$ cat config.mk
export PLATFORM = ihp-sg13g2
export DESIGN_NAME = multicycle_alu
export DESIGN_NICKNAME = d
export VERILOG_FILES = /design/src/rtl/multicycle_alu.sv
export SDC_FILE = /design/constraint.sdc
export NUM_CORES = 2
export LEC_CHECK = 0
export BUFFER_PORTS_ARGS = -buffer_cell sg13g2_buf_1
export CORE_UTILIZATION = 50
export DETAILED_ROUTE_END_ITERATION = 10
export GPL_TIMING_DRIVEN = 0
export PLACE_DENSITY = 0.78
export SKIP_CTS_REPAIR_TIMING = 1
export SLEW_MARGIN = 20
export SYNTH_ARGS = -nofsm -noshare
export SYNTH_HDL_FRONTEND = slang
export SYNTH_SLANG_ARGS = --single-unit
$ cat constraint.sdc
create_clock -name clk -period 2.8 [get_ports clk]
set_input_delay 0 -clock clk [delete_from_list [all_inputs] [get_ports clk]]
set_output_delay 0 -clock clk [all_outputs]
set_load 0.005 [all_outputs]
$ cat src/rtl/multicycle_alu.sv
// multicycle_alu: execute-stage ALU, one-cycle logic/shift/add ops and
// iterative XLEN-cycle multiply, divide and remainder behind valid/ready.
module multicycle_alu #(
  parameter int XLEN = 32
) (
  input  logic            clk,
  input  logic            reset,
  input  logic            in_valid,
  output logic            in_ready,
  input  logic [4:0]      alu_op,
  input  logic [1:0]      btype,
  input  logic [XLEN-1:0] alu_in_1,
  input  logic [XLEN-1:0] alu_in_2,
  output logic            out_valid,
  output logic [XLEN-1:0] alu_result,
  output logic            alu_bcond
);

  localparam int SHW = $clog2(XLEN);

  typedef enum logic [1:0] {
    S_IDLE,
    S_CALC,
    S_DONE
  } state_t;

  state_t          state_q;
  logic            in_ready_q;
  logic            out_valid_q;
  logic [XLEN-1:0] result_q;
  logic            bcond_q;
  logic [SHW-1:0]  cnt_q;
  logic [4:0]      op_q;
  logic [XLEN-1:0] hi_q;
  logic [XLEN-1:0] lo_q;
  logic [XLEN-1:0] mag_q;
  logic [XLEN-1:0] a_q;
  logic            neg_q;
  logic            rneg_q;
  logic            div0_q;

  assign in_ready   = in_ready_q;
  assign out_valid  = out_valid_q;
  assign alu_result = result_q;
  assign alu_bcond  = bcond_q;

  logic [SHW-1:0]  sh;
  logic [XLEN-1:0] sc_res;
  logic            sc_bcond;
  logic            iter_op;
  logic            sgn_op;
  logic            sa;
  logic            sb;
  logic [XLEN-1:0] mag_a;
  logic [XLEN-1:0] mag_b;

  // single-cycle result, branch compare and iterative operand setup
  always_comb begin
    sh       = alu_in_2[SHW-1:0];
    sc_res   = '0;
    sc_bcond = 1'b0;
    unique case (alu_op)
      5'd0:  sc_res = alu_in_1 + alu_in_2;
      5'd1:  sc_res = alu_in_1 - alu_in_2;
      5'd2:  sc_res = alu_in_1;
      5'd3:  sc_res = ~alu_in_1;
      5'd4:  sc_res = alu_in_1 & alu_in_2;
      5'd5:  sc_res = alu_in_1 | alu_in_2;
      5'd6:  sc_res = ~(alu_in_1 & alu_in_2);
      5'd7:  sc_res = ~(alu_in_1 | alu_in_2);
      5'd8:  sc_res = alu_in_1 ^ alu_in_2;
      5'd9:  sc_res = ~(alu_in_1 ^ alu_in_2);
      5'd10: sc_res = alu_in_1 << sh;
      5'd11: sc_res = alu_in_1 >> sh;
      5'd12: sc_res = alu_in_1 << sh;
      5'd13: sc_res = $signed(alu_in_1) >>> sh;
      5'd14: sc_res = -alu_in_1;
      default: sc_res = '0;
    endcase
    if (alu_op == 5'd1) begin
      unique case (btype)
        2'b00: sc_bcond = (alu_in_1 == alu_in_2);
        2'b01: sc_bcond = (alu_in_1 != alu_in_2);
        2'b10: sc_bcond = ($signed(alu_in_1) < $signed(alu_in_2));
        default: sc_bcond = !($signed(alu_in_1) < $signed(alu_in_2));
      endcase
    end
    iter_op = (alu_op >= 5'd16) && (alu_op <= 5'd21);
    sgn_op  = (alu_op != 5'd19) && (alu_op != 5'd21);
    sa      = sgn_op & alu_in_1[XLEN-1];
    sb      = sgn_op & alu_in_2[XLEN-1];
    mag_a   = sa ? -alu_in_1 : alu_in_1;
    mag_b   = sb ? -alu_in_2 : alu_in_2;
  end

  logic            is_mul;
  logic [XLEN:0]   sum;
  logic [XLEN:0]   rem_try;
  logic [XLEN-1:0] diff;
  logic            ge;
  logic [XLEN-1:0] it_hi;
  logic [XLEN-1:0] it_lo;
  logic [2*XLEN-1:0] prod;
  logic [XLEN-1:0] quo;
  logic [XLEN-1:0] rem;
  logic [XLEN-1:0] fin_res;

  // one shift-add or restoring-divide step, plus final sign fix-up
  always_comb begin
    is_mul  = (op_q == 5'd16) || (op_q == 5'd17);
    sum     = {1'b0, hi_q} + (lo_q[0] ? {1'b0, mag_q} : '0);
    rem_try = {hi_q, lo_q[XLEN-1]};
    ge      = rem_try >= {1'b0, mag_q};
    diff    = rem_try[XLEN-1:0] - mag_q;
    if (is_mul) begin
      it_hi = sum[XLEN:1];
      it_lo = {sum[0], lo_q[XLEN-1:1]};
    end else begin
      it_hi = ge ? diff : rem_try[XLEN-1:0];
      it_lo = {lo_q[XLEN-2:0], ge};
    end
    prod = {it_hi, it_lo};
    if (neg_q) prod = -prod;
    quo = neg_q ? -it_lo : it_lo;
    rem = rneg_q ? -it_hi : it_hi;
    if (div0_q) begin
      quo = '1;
      rem = a_q;
    end
    unique case (op_q)
      5'd16: fin_res = prod[XLEN-1:0];
      5'd17: fin_res = prod[2*XLEN-1:XLEN];
      5'd18, 5'd19: fin_res = quo;
      default: fin_res = rem;
    endcase
  end

  // control FSM with registered handshake and result outputs
  always_ff @(posedge clk) begin
    if (reset) begin
      state_q     <= S_IDLE;
      in_ready_q  <= 1'b1;
      out_valid_q <= 1'b0;
      result_q    <= '0;
      bcond_q     <= 1'b0;
      cnt_q       <= '0;
      op_q        <= '0;
      hi_q        <= '0;
      lo_q        <= '0;
      mag_q       <= '0;
      a_q         <= '0;
      neg_q       <= 1'b0;
      rneg_q      <= 1'b0;
      div0_q      <= 1'b0;
    end else begin
      unique case (state_q)
        S_IDLE: begin
          out_valid_q <= 1'b0;
          if (in_valid) begin
            if (iter_op) begin
              state_q    <= S_CALC;
              in_ready_q <= 1'b0;
              op_q       <= alu_op;
              cnt_q      <= '0;
              hi_q       <= '0;
              a_q        <= alu_in_1;
              neg_q      <= sa ^ sb;
              rneg_q     <= sa;
              div0_q     <= (alu_op >= 5'd18) && (alu_in_2 == '0);
              if (alu_op <= 5'd17) begin
                lo_q  <= mag_b;
                mag_q <= mag_a;
              end else begin
                lo_q  <= mag_a;
                mag_q <= mag_b;
              end
            end else begin
              result_q    <= sc_res;
              bcond_q     <= sc_bcond;
              out_valid_q <= 1'b1;
            end
          end
        end
        S_CALC: begin
          hi_q  <= it_hi;
          lo_q  <= it_lo;
          cnt_q <= cnt_q + 1'b1;
          if (cnt_q == SHW'(XLEN - 1)) begin
            state_q     <= S_DONE;
            result_q    <= fin_res;
            bcond_q     <= 1'b0;
            out_valid_q <= 1'b1;
          end
        end
        S_DONE: begin
          state_q     <= S_IDLE;
          out_valid_q <= 1'b0;
          in_ready_q  <= 1'b1;
          cnt_q       <= '0;
        end
        default: state_q <= S_IDLE;
      endcase
    end
  end

endmodule

**Word level (Yosys, flattened, before mapping)**

Cells that the tools add are included.

- Register bits: 178
- Input port bits: 74

- $add $sub $neg: 10
- $lt $le $gt $ge: 6
- Eq/ne operators: 31
- Shift operators: 3
- Muxes and demuxes: 45
- Bitwise gates (word level): 10
- Reductions and logical operators: 21

Operators by type and width:

| cell | count |
|---|---|
| 32-bit two-way mux | 19 |
| 32-bit case mux with 14 select lines | 1 |
| 32-bit case mux with 2 select lines | 3 |
| 32-bit negation | 4 |
| 32-bit inverter | 4 |
| 32-bit case mux with 3 select lines | 1 |
| 64-bit two-way mux | 1 |
| 64-bit negation | 1 |
| 32-bit subtractor | 2 |
| 5-bit by 4-bit equality test with 1-bit output, second input constant | 7 |
| 32-bit by 32-bit adder with 33-bit output | 1 |
| 33-bit by 32-bit >= comparator with 1-bit output | 1 |
| 32-bit adder | 1 |
| 32-bit bitwise AND | 1 |
| 32-bit equality test | 1 |
| 32-bit zero test | 1 |
| 32-bit less-than comparator | 1 |
| 32-bit != test | 1 |
| 32-bit bitwise OR | 1 |
| 32-bit by 5-bit << shifter with 32-bit output | 1 |
| 32-bit by 5-bit >> shifter with 32-bit output | 1 |
| 32-bit by 5-bit >>> shifter with 32-bit output | 1 |
| 32-bit XOR | 1 |
| 5-bit equality test, second input constant | 5 |
| 30 further kinds | 65 |

**Logic depth before layout (Yosys ltp)**

- Word-level depth: 9
- Mapped depth: 28

**Least setup slack after synthesis**

No wires, ideal clock.

- Kind: reg2reg
- Start point: reg mag_q[6]
- End point: reg result_q[27] (netlist: alu_result[27])
- Library setup time: 122 ps
- Data arrival time: 2,992 ps
- Data required time: 2,678 ps
- Setup slack: -314 ps
- Cell stages (with the launch flop): 26
- Buffers on the path: 8
- Cells stage by stage: dfrbpq_1 buf_16 nor2b_2 nor4_2 and4_1 buf_8 a221oi_1 a221oi_1 or2_1 buf_8 buf_16 buf_16 buf_16 nand3_1 mux2_1 nand4_1 or4_1 buf_4 nor3_2 and4_1 buf_8 nand3_1 mux2_1 a221oi_1 and2_1 o21ai_1

- Cells in the longest elaborated chain, start to end: 9
- Elaborated cells between the ends (all ways): 18
- Classes of those cells: 5 x add/sub; 1 x order compare; 12 x mux

Ends and longest elaborated chain:

| element | RTL line | RTL |
|---|---|---|
| from (decl) | 36 | `logic [XLEN-1:0] mag_q;` |
| from (signal assigned) | 172 | `mag_q <= mag_a;` |
| from (signal assigned) | 175 | `mag_q <= mag_b;` |
| 32-bit two-way mux, or another cell as far along | 111 | `sum = {1'b0, hi_q} + (lo_q[0] ? {1'b0, mag_q} : '0);` |
| 32-bit by 32-bit adder with 33-bit output or 32-bit two-way mux (tied branches) | 111, 119 |  |
| 32-bit two-way mux | 115 | `if (is_mul) begin` |
| 32-bit negation | 125 | `rem = rneg_q ? -it_hi : it_hi;` |
| 32-bit two-way mux | 125 |  |
| 32-bit two-way mux | 126 | `if (div0_q) begin` |
| 32-bit case mux with 3 select lines (*) | 130 | `unique case (op_q)` |
| 32-bit two-way mux (*) | 188 | `if (cnt_q == SHW'(XLEN - 1)) begin` |
| 32-bit case mux with 2 select lines (*) | 156 | `unique case (state_q)` |
| to (signal assigned) | 178 | `result_q <= sc_res;` |
| to (signal assigned) | 190 | `result_q <= fin_res;` |
| to (decl) | 30 | `logic [XLEN-1:0] result_q;` |

Every way passes the cells marked *; elsewhere a longest branch is shown, timed or not. The select of a mux whose other input is x is not followed.
A chain may end at the register's enable or synchronous reset.

**Final worst setup path**

- Start point: reg hi_q[17]
- End point: reg result_q[18] (netlist: alu_result[18])

- Cells in the longest elaborated chain, start to end: 9
- Elaborated cells between the ends (all ways): 17
- Classes of those cells: 5 x add/sub; 1 x order compare; 11 x mux

Ends and longest elaborated chain:

| element | RTL line | RTL |
|---|---|---|
| from (decl) | 34 | `logic [XLEN-1:0] hi_q;` |
| from (signal assigned) | 185 | `hi_q <= it_hi;` |
| 32-bit subtractor or 33-bit by 32-bit >= comparator with 1-bit output (tied branches) | 114, 113 |  |
| 32-bit two-way mux | 119 | `it_hi = ge ? diff : rem_try[XLEN-1:0];` |
| 32-bit two-way mux | 115 |  |
| 32-bit negation | 125 |  |
| 32-bit two-way mux | 125 |  |
| 32-bit two-way mux | 126 |  |
| 32-bit case mux with 3 select lines (*) | 130 |  |
| 32-bit two-way mux (*) | 188 |  |
| 32-bit case mux with 2 select lines (*) | 156 |  |

Marked as above.

==> key figures <==
Logic synthesis
  • Syn_area_per_cell: 11.2 µm²
  • Cells after Synth: 4,869
  • Yosys top cell by area: dfrbpq_1
  • Count leader, synth: nand2_1
  • Post-synthesis register bit count: 178
  • Synth Warn #: 1
  • Post-synth cell types: 45
  • Part of the Yosys area used for sequential elements: 15.9%
  • Top-area cell type share of the netlist area: 15.9%
  • Synth cell count leaders: nand2_1, nor2_1, buf_1
  • Mapped cell area: 0.0547 mm²
  • Top post-synthesis cells by area: dfrbpq_1, nand2_1, a21oi_1
  • Ys flop type: dfrbpq_1

Clock tree
  • TritonCTS Buffers: 49
  • CTS Sinks: 178
  • Clock root buffer master: buf_16
  • CTS tree: built
  • H-tree depth: 5
  • Worst-path clk slew: 0.02 ns
  • Worst-Skew Late Latency: 0.30 ns
  • CTS max path bufs: 3

Route
  • Vias: 42,060
  • DRC violations left: 0
  • Final WL: 213 mm
  • Drt pass-1 iters: 6
  • Avg WL per Cell: 37.3 µm
  • Routed vias/inst: 7.38
  • DR iter-0 viols: 5,622
  • Routed Antenna Nets: 0

Final layout
  • Nets: 5,758
  • Non-filler cells, final: 5,696
  • P&R area growth vs syn: 18.6%
  • # diodes: 0
  • Final core utilization: 59.7%
  • Layout cell share with drive strength beyond 1: 8.92%
  • Fill cells: 6,129

Setup path
  • CP startpoint: hi_q[17]
  • Critical Path End: alu_result[18]
  • Slowest CP cell: o21ai_1
  • CP peak stage delay: 0.27 ns
  • Crit path DAT: 4.15 ns
  • Setup Crit Path Kind: reg2reg
  • Critical R2R Launch: hi_q[17]
  • Reg2Reg Setup Slack: -1.18 ns
  • CP Max Fanout: 8
  • Startpoint class of the critical path: flip-flop
  • Reg2reg end: alu_result[18]
  • Endpoint class of the critical path: flip-flop
  • Worst EP required: 2.97 ns
  • Reg2Reg Depth: 30

Die
  • # rows: 87
  • Initial cell density of the core: 50.4%
  • Die X-Extent: 366 µm
  • Core ar.: 0.109 mm²
  • # IOs: 109
  • Die ar.: 0.134 mm²
  • Tap cells: 0
  • Die height: 366 µm

STA
  • Crit path setup slack, layout: -1.18 ns
  • Max-fanout violation count: 1
  • Final worst-path cycle share: 142%
  • Fin. Hold Viols: 0
  • WHS: 0.0383 ns
  • Slew at the pin closest to its max-slew limit: 0.465 ns
  • Final max-slew violation count: 0
  • RSZ-0062 raised after global routing: yes
  • Skew final: 0.0134 ns
  • Normalized max-slew margin: 81.4%
  • Fmax achieved: 0.251 GHz
  • Final setup vio count: 49
  • Final worst path period need: 3.98 ns

Global routing
  • GRT Overall Usage: 19.3%
  • Initial antenna violation count: 0
  • Vias in the first global route: 36,624
  • Overflow after GRT: 0
  • Global-route wire length before repair: 288 mm
  • Largest net degree at the start of global routing: 17

Run status
  • Violated checks: fanout limit, setup timing
  • Status: finished with violations

Run
  • Max-Cap Viols: 0

Placed design
  • Gpl congestion: 0.683
  • Post-Place Cells: 5,461
  • Post-DP HPWL: 175 mm
  • I/O Buffers: 45

Power and ir drop
  • Worst VDD drop: 0.0135 V
  • PD cells: 224 mW/mm²
  • Pleak: 3110 nW

Min path
  • Hold crit path type: in2reg
-- routing by layer --
metal | routed length (µm) | track usage (%)
Metal2 | 78900 | 42.9
Metal3 | 80800 | 27.1
Metal4 | 50200 | 9.31
Metal5 | 2700 | 0.172
-- logic make-up after synthesis --
group | Yosys count | synth area share, %
other | 1 | 0.0133
buffers and inverters | 811 | 13.4
AOI/OAI and AO/OA | 1287 | 23.7
DFF | 178 | 15.9
muxes | 149 | 5.09
and+or+nand+nor | 2133 | 33.6
xor gates and xnor gates | 310 | 8.23
-- per-stage QoR --
step | area, µm² | setup WS [ns] | total power, mW | TNS (ns)
2_1_floorplan | 56100 | -0.291 | 7.53 | -2.64
3_3_place_gp | 56400 | -1.19 | 8.83 | -36.26
3_5_place_dp | 59100 | -3.00 | 9.16 | -138.32
4_1_cts | 61400 | -3.04 | 12.8 | -136.16
5_1_grt | 64900 | -1.21 | 14.9 | -36.69
6_report | 64900 | -1.18 | 14.5 | -32.84
-- registers in the layout, summed over array words and instances (netlist names), 2 cells and up --
name,cells
a_q,32
alu_result,32
hi_q,32
lo_q,32
mag_q,32
cnt_q,5
op_q,5
state_q,2
-- layout make-up --
type	instances	area, µm²	area share, %
multi-input cells	3879	39200	60.4
repair buffers	610	5840	8.99
plain buffers	654	6750	10.4
clock buffers	49	2220	3.43
tie cells	178	1290	1.99
inverters	134	771	1.19
clock inverters	14	76.2	0.117
flip-flops and latches	178	8730	13.5
-- how the worst min path moves through the flow --
stage | from | slack, ns | cells past startpoint | endpoint
4_1_cts | btype[0] | -0.13 | 3 | alu_bcond
6_report | btype[1] | 0.04 | 4 | alu_bcond
2_1_floorplan | btype[0] | 0.15 | 2 | alu_bcond
3_3_place_gp | btype[0] | 0.23 | 3 | alu_bcond
5_1_grt | btype[1] | 0.007 | 5 | alu_bcond
3_5_place_dp | alu_result[15] | 0.24 | 1 | alu_result[15]
-- worst max-delay path: cells and delay by family (launching register included) --
family / cells / cell delay (ns)
AND/OR/NAND/NOR: 11 / 1.37
AO/OA/AOI/OAI: 5 / 0.82
XOR/XNOR: 1 / 0.13
buffers and inverters: 13 / 1.36
flip-flops: 1 / 0.17
-- where the power goes --
part	total (mW)	switching [mW]	internal, mW
combinational	7.28	3.95	3.33
sequential	3.64	0.0469	3.60
clock	3.62	1.06	2.55
-- cells in the final DEF, fill, tap and decap left out, drive strengths merged, types with 14 or more instances in the layout --
cell	count
a221oi	133
buf	1311
a21o	70
nand3b	29
nand3	195
nand4	70
o21ai	452
tiehi	178
and4	29
xor2	80
or4	14
nor3	151
xnor2	230
nor2	527
and3	30
mux2	145
dfrbpq	178
nor4	59
nor2b	92
and2	121
inv	148
nand2	602
a22oi	162
a21oi	470
or3	43
nand2b	113
or2	58
No activity file was read; power rests on OpenSTA's default activity.
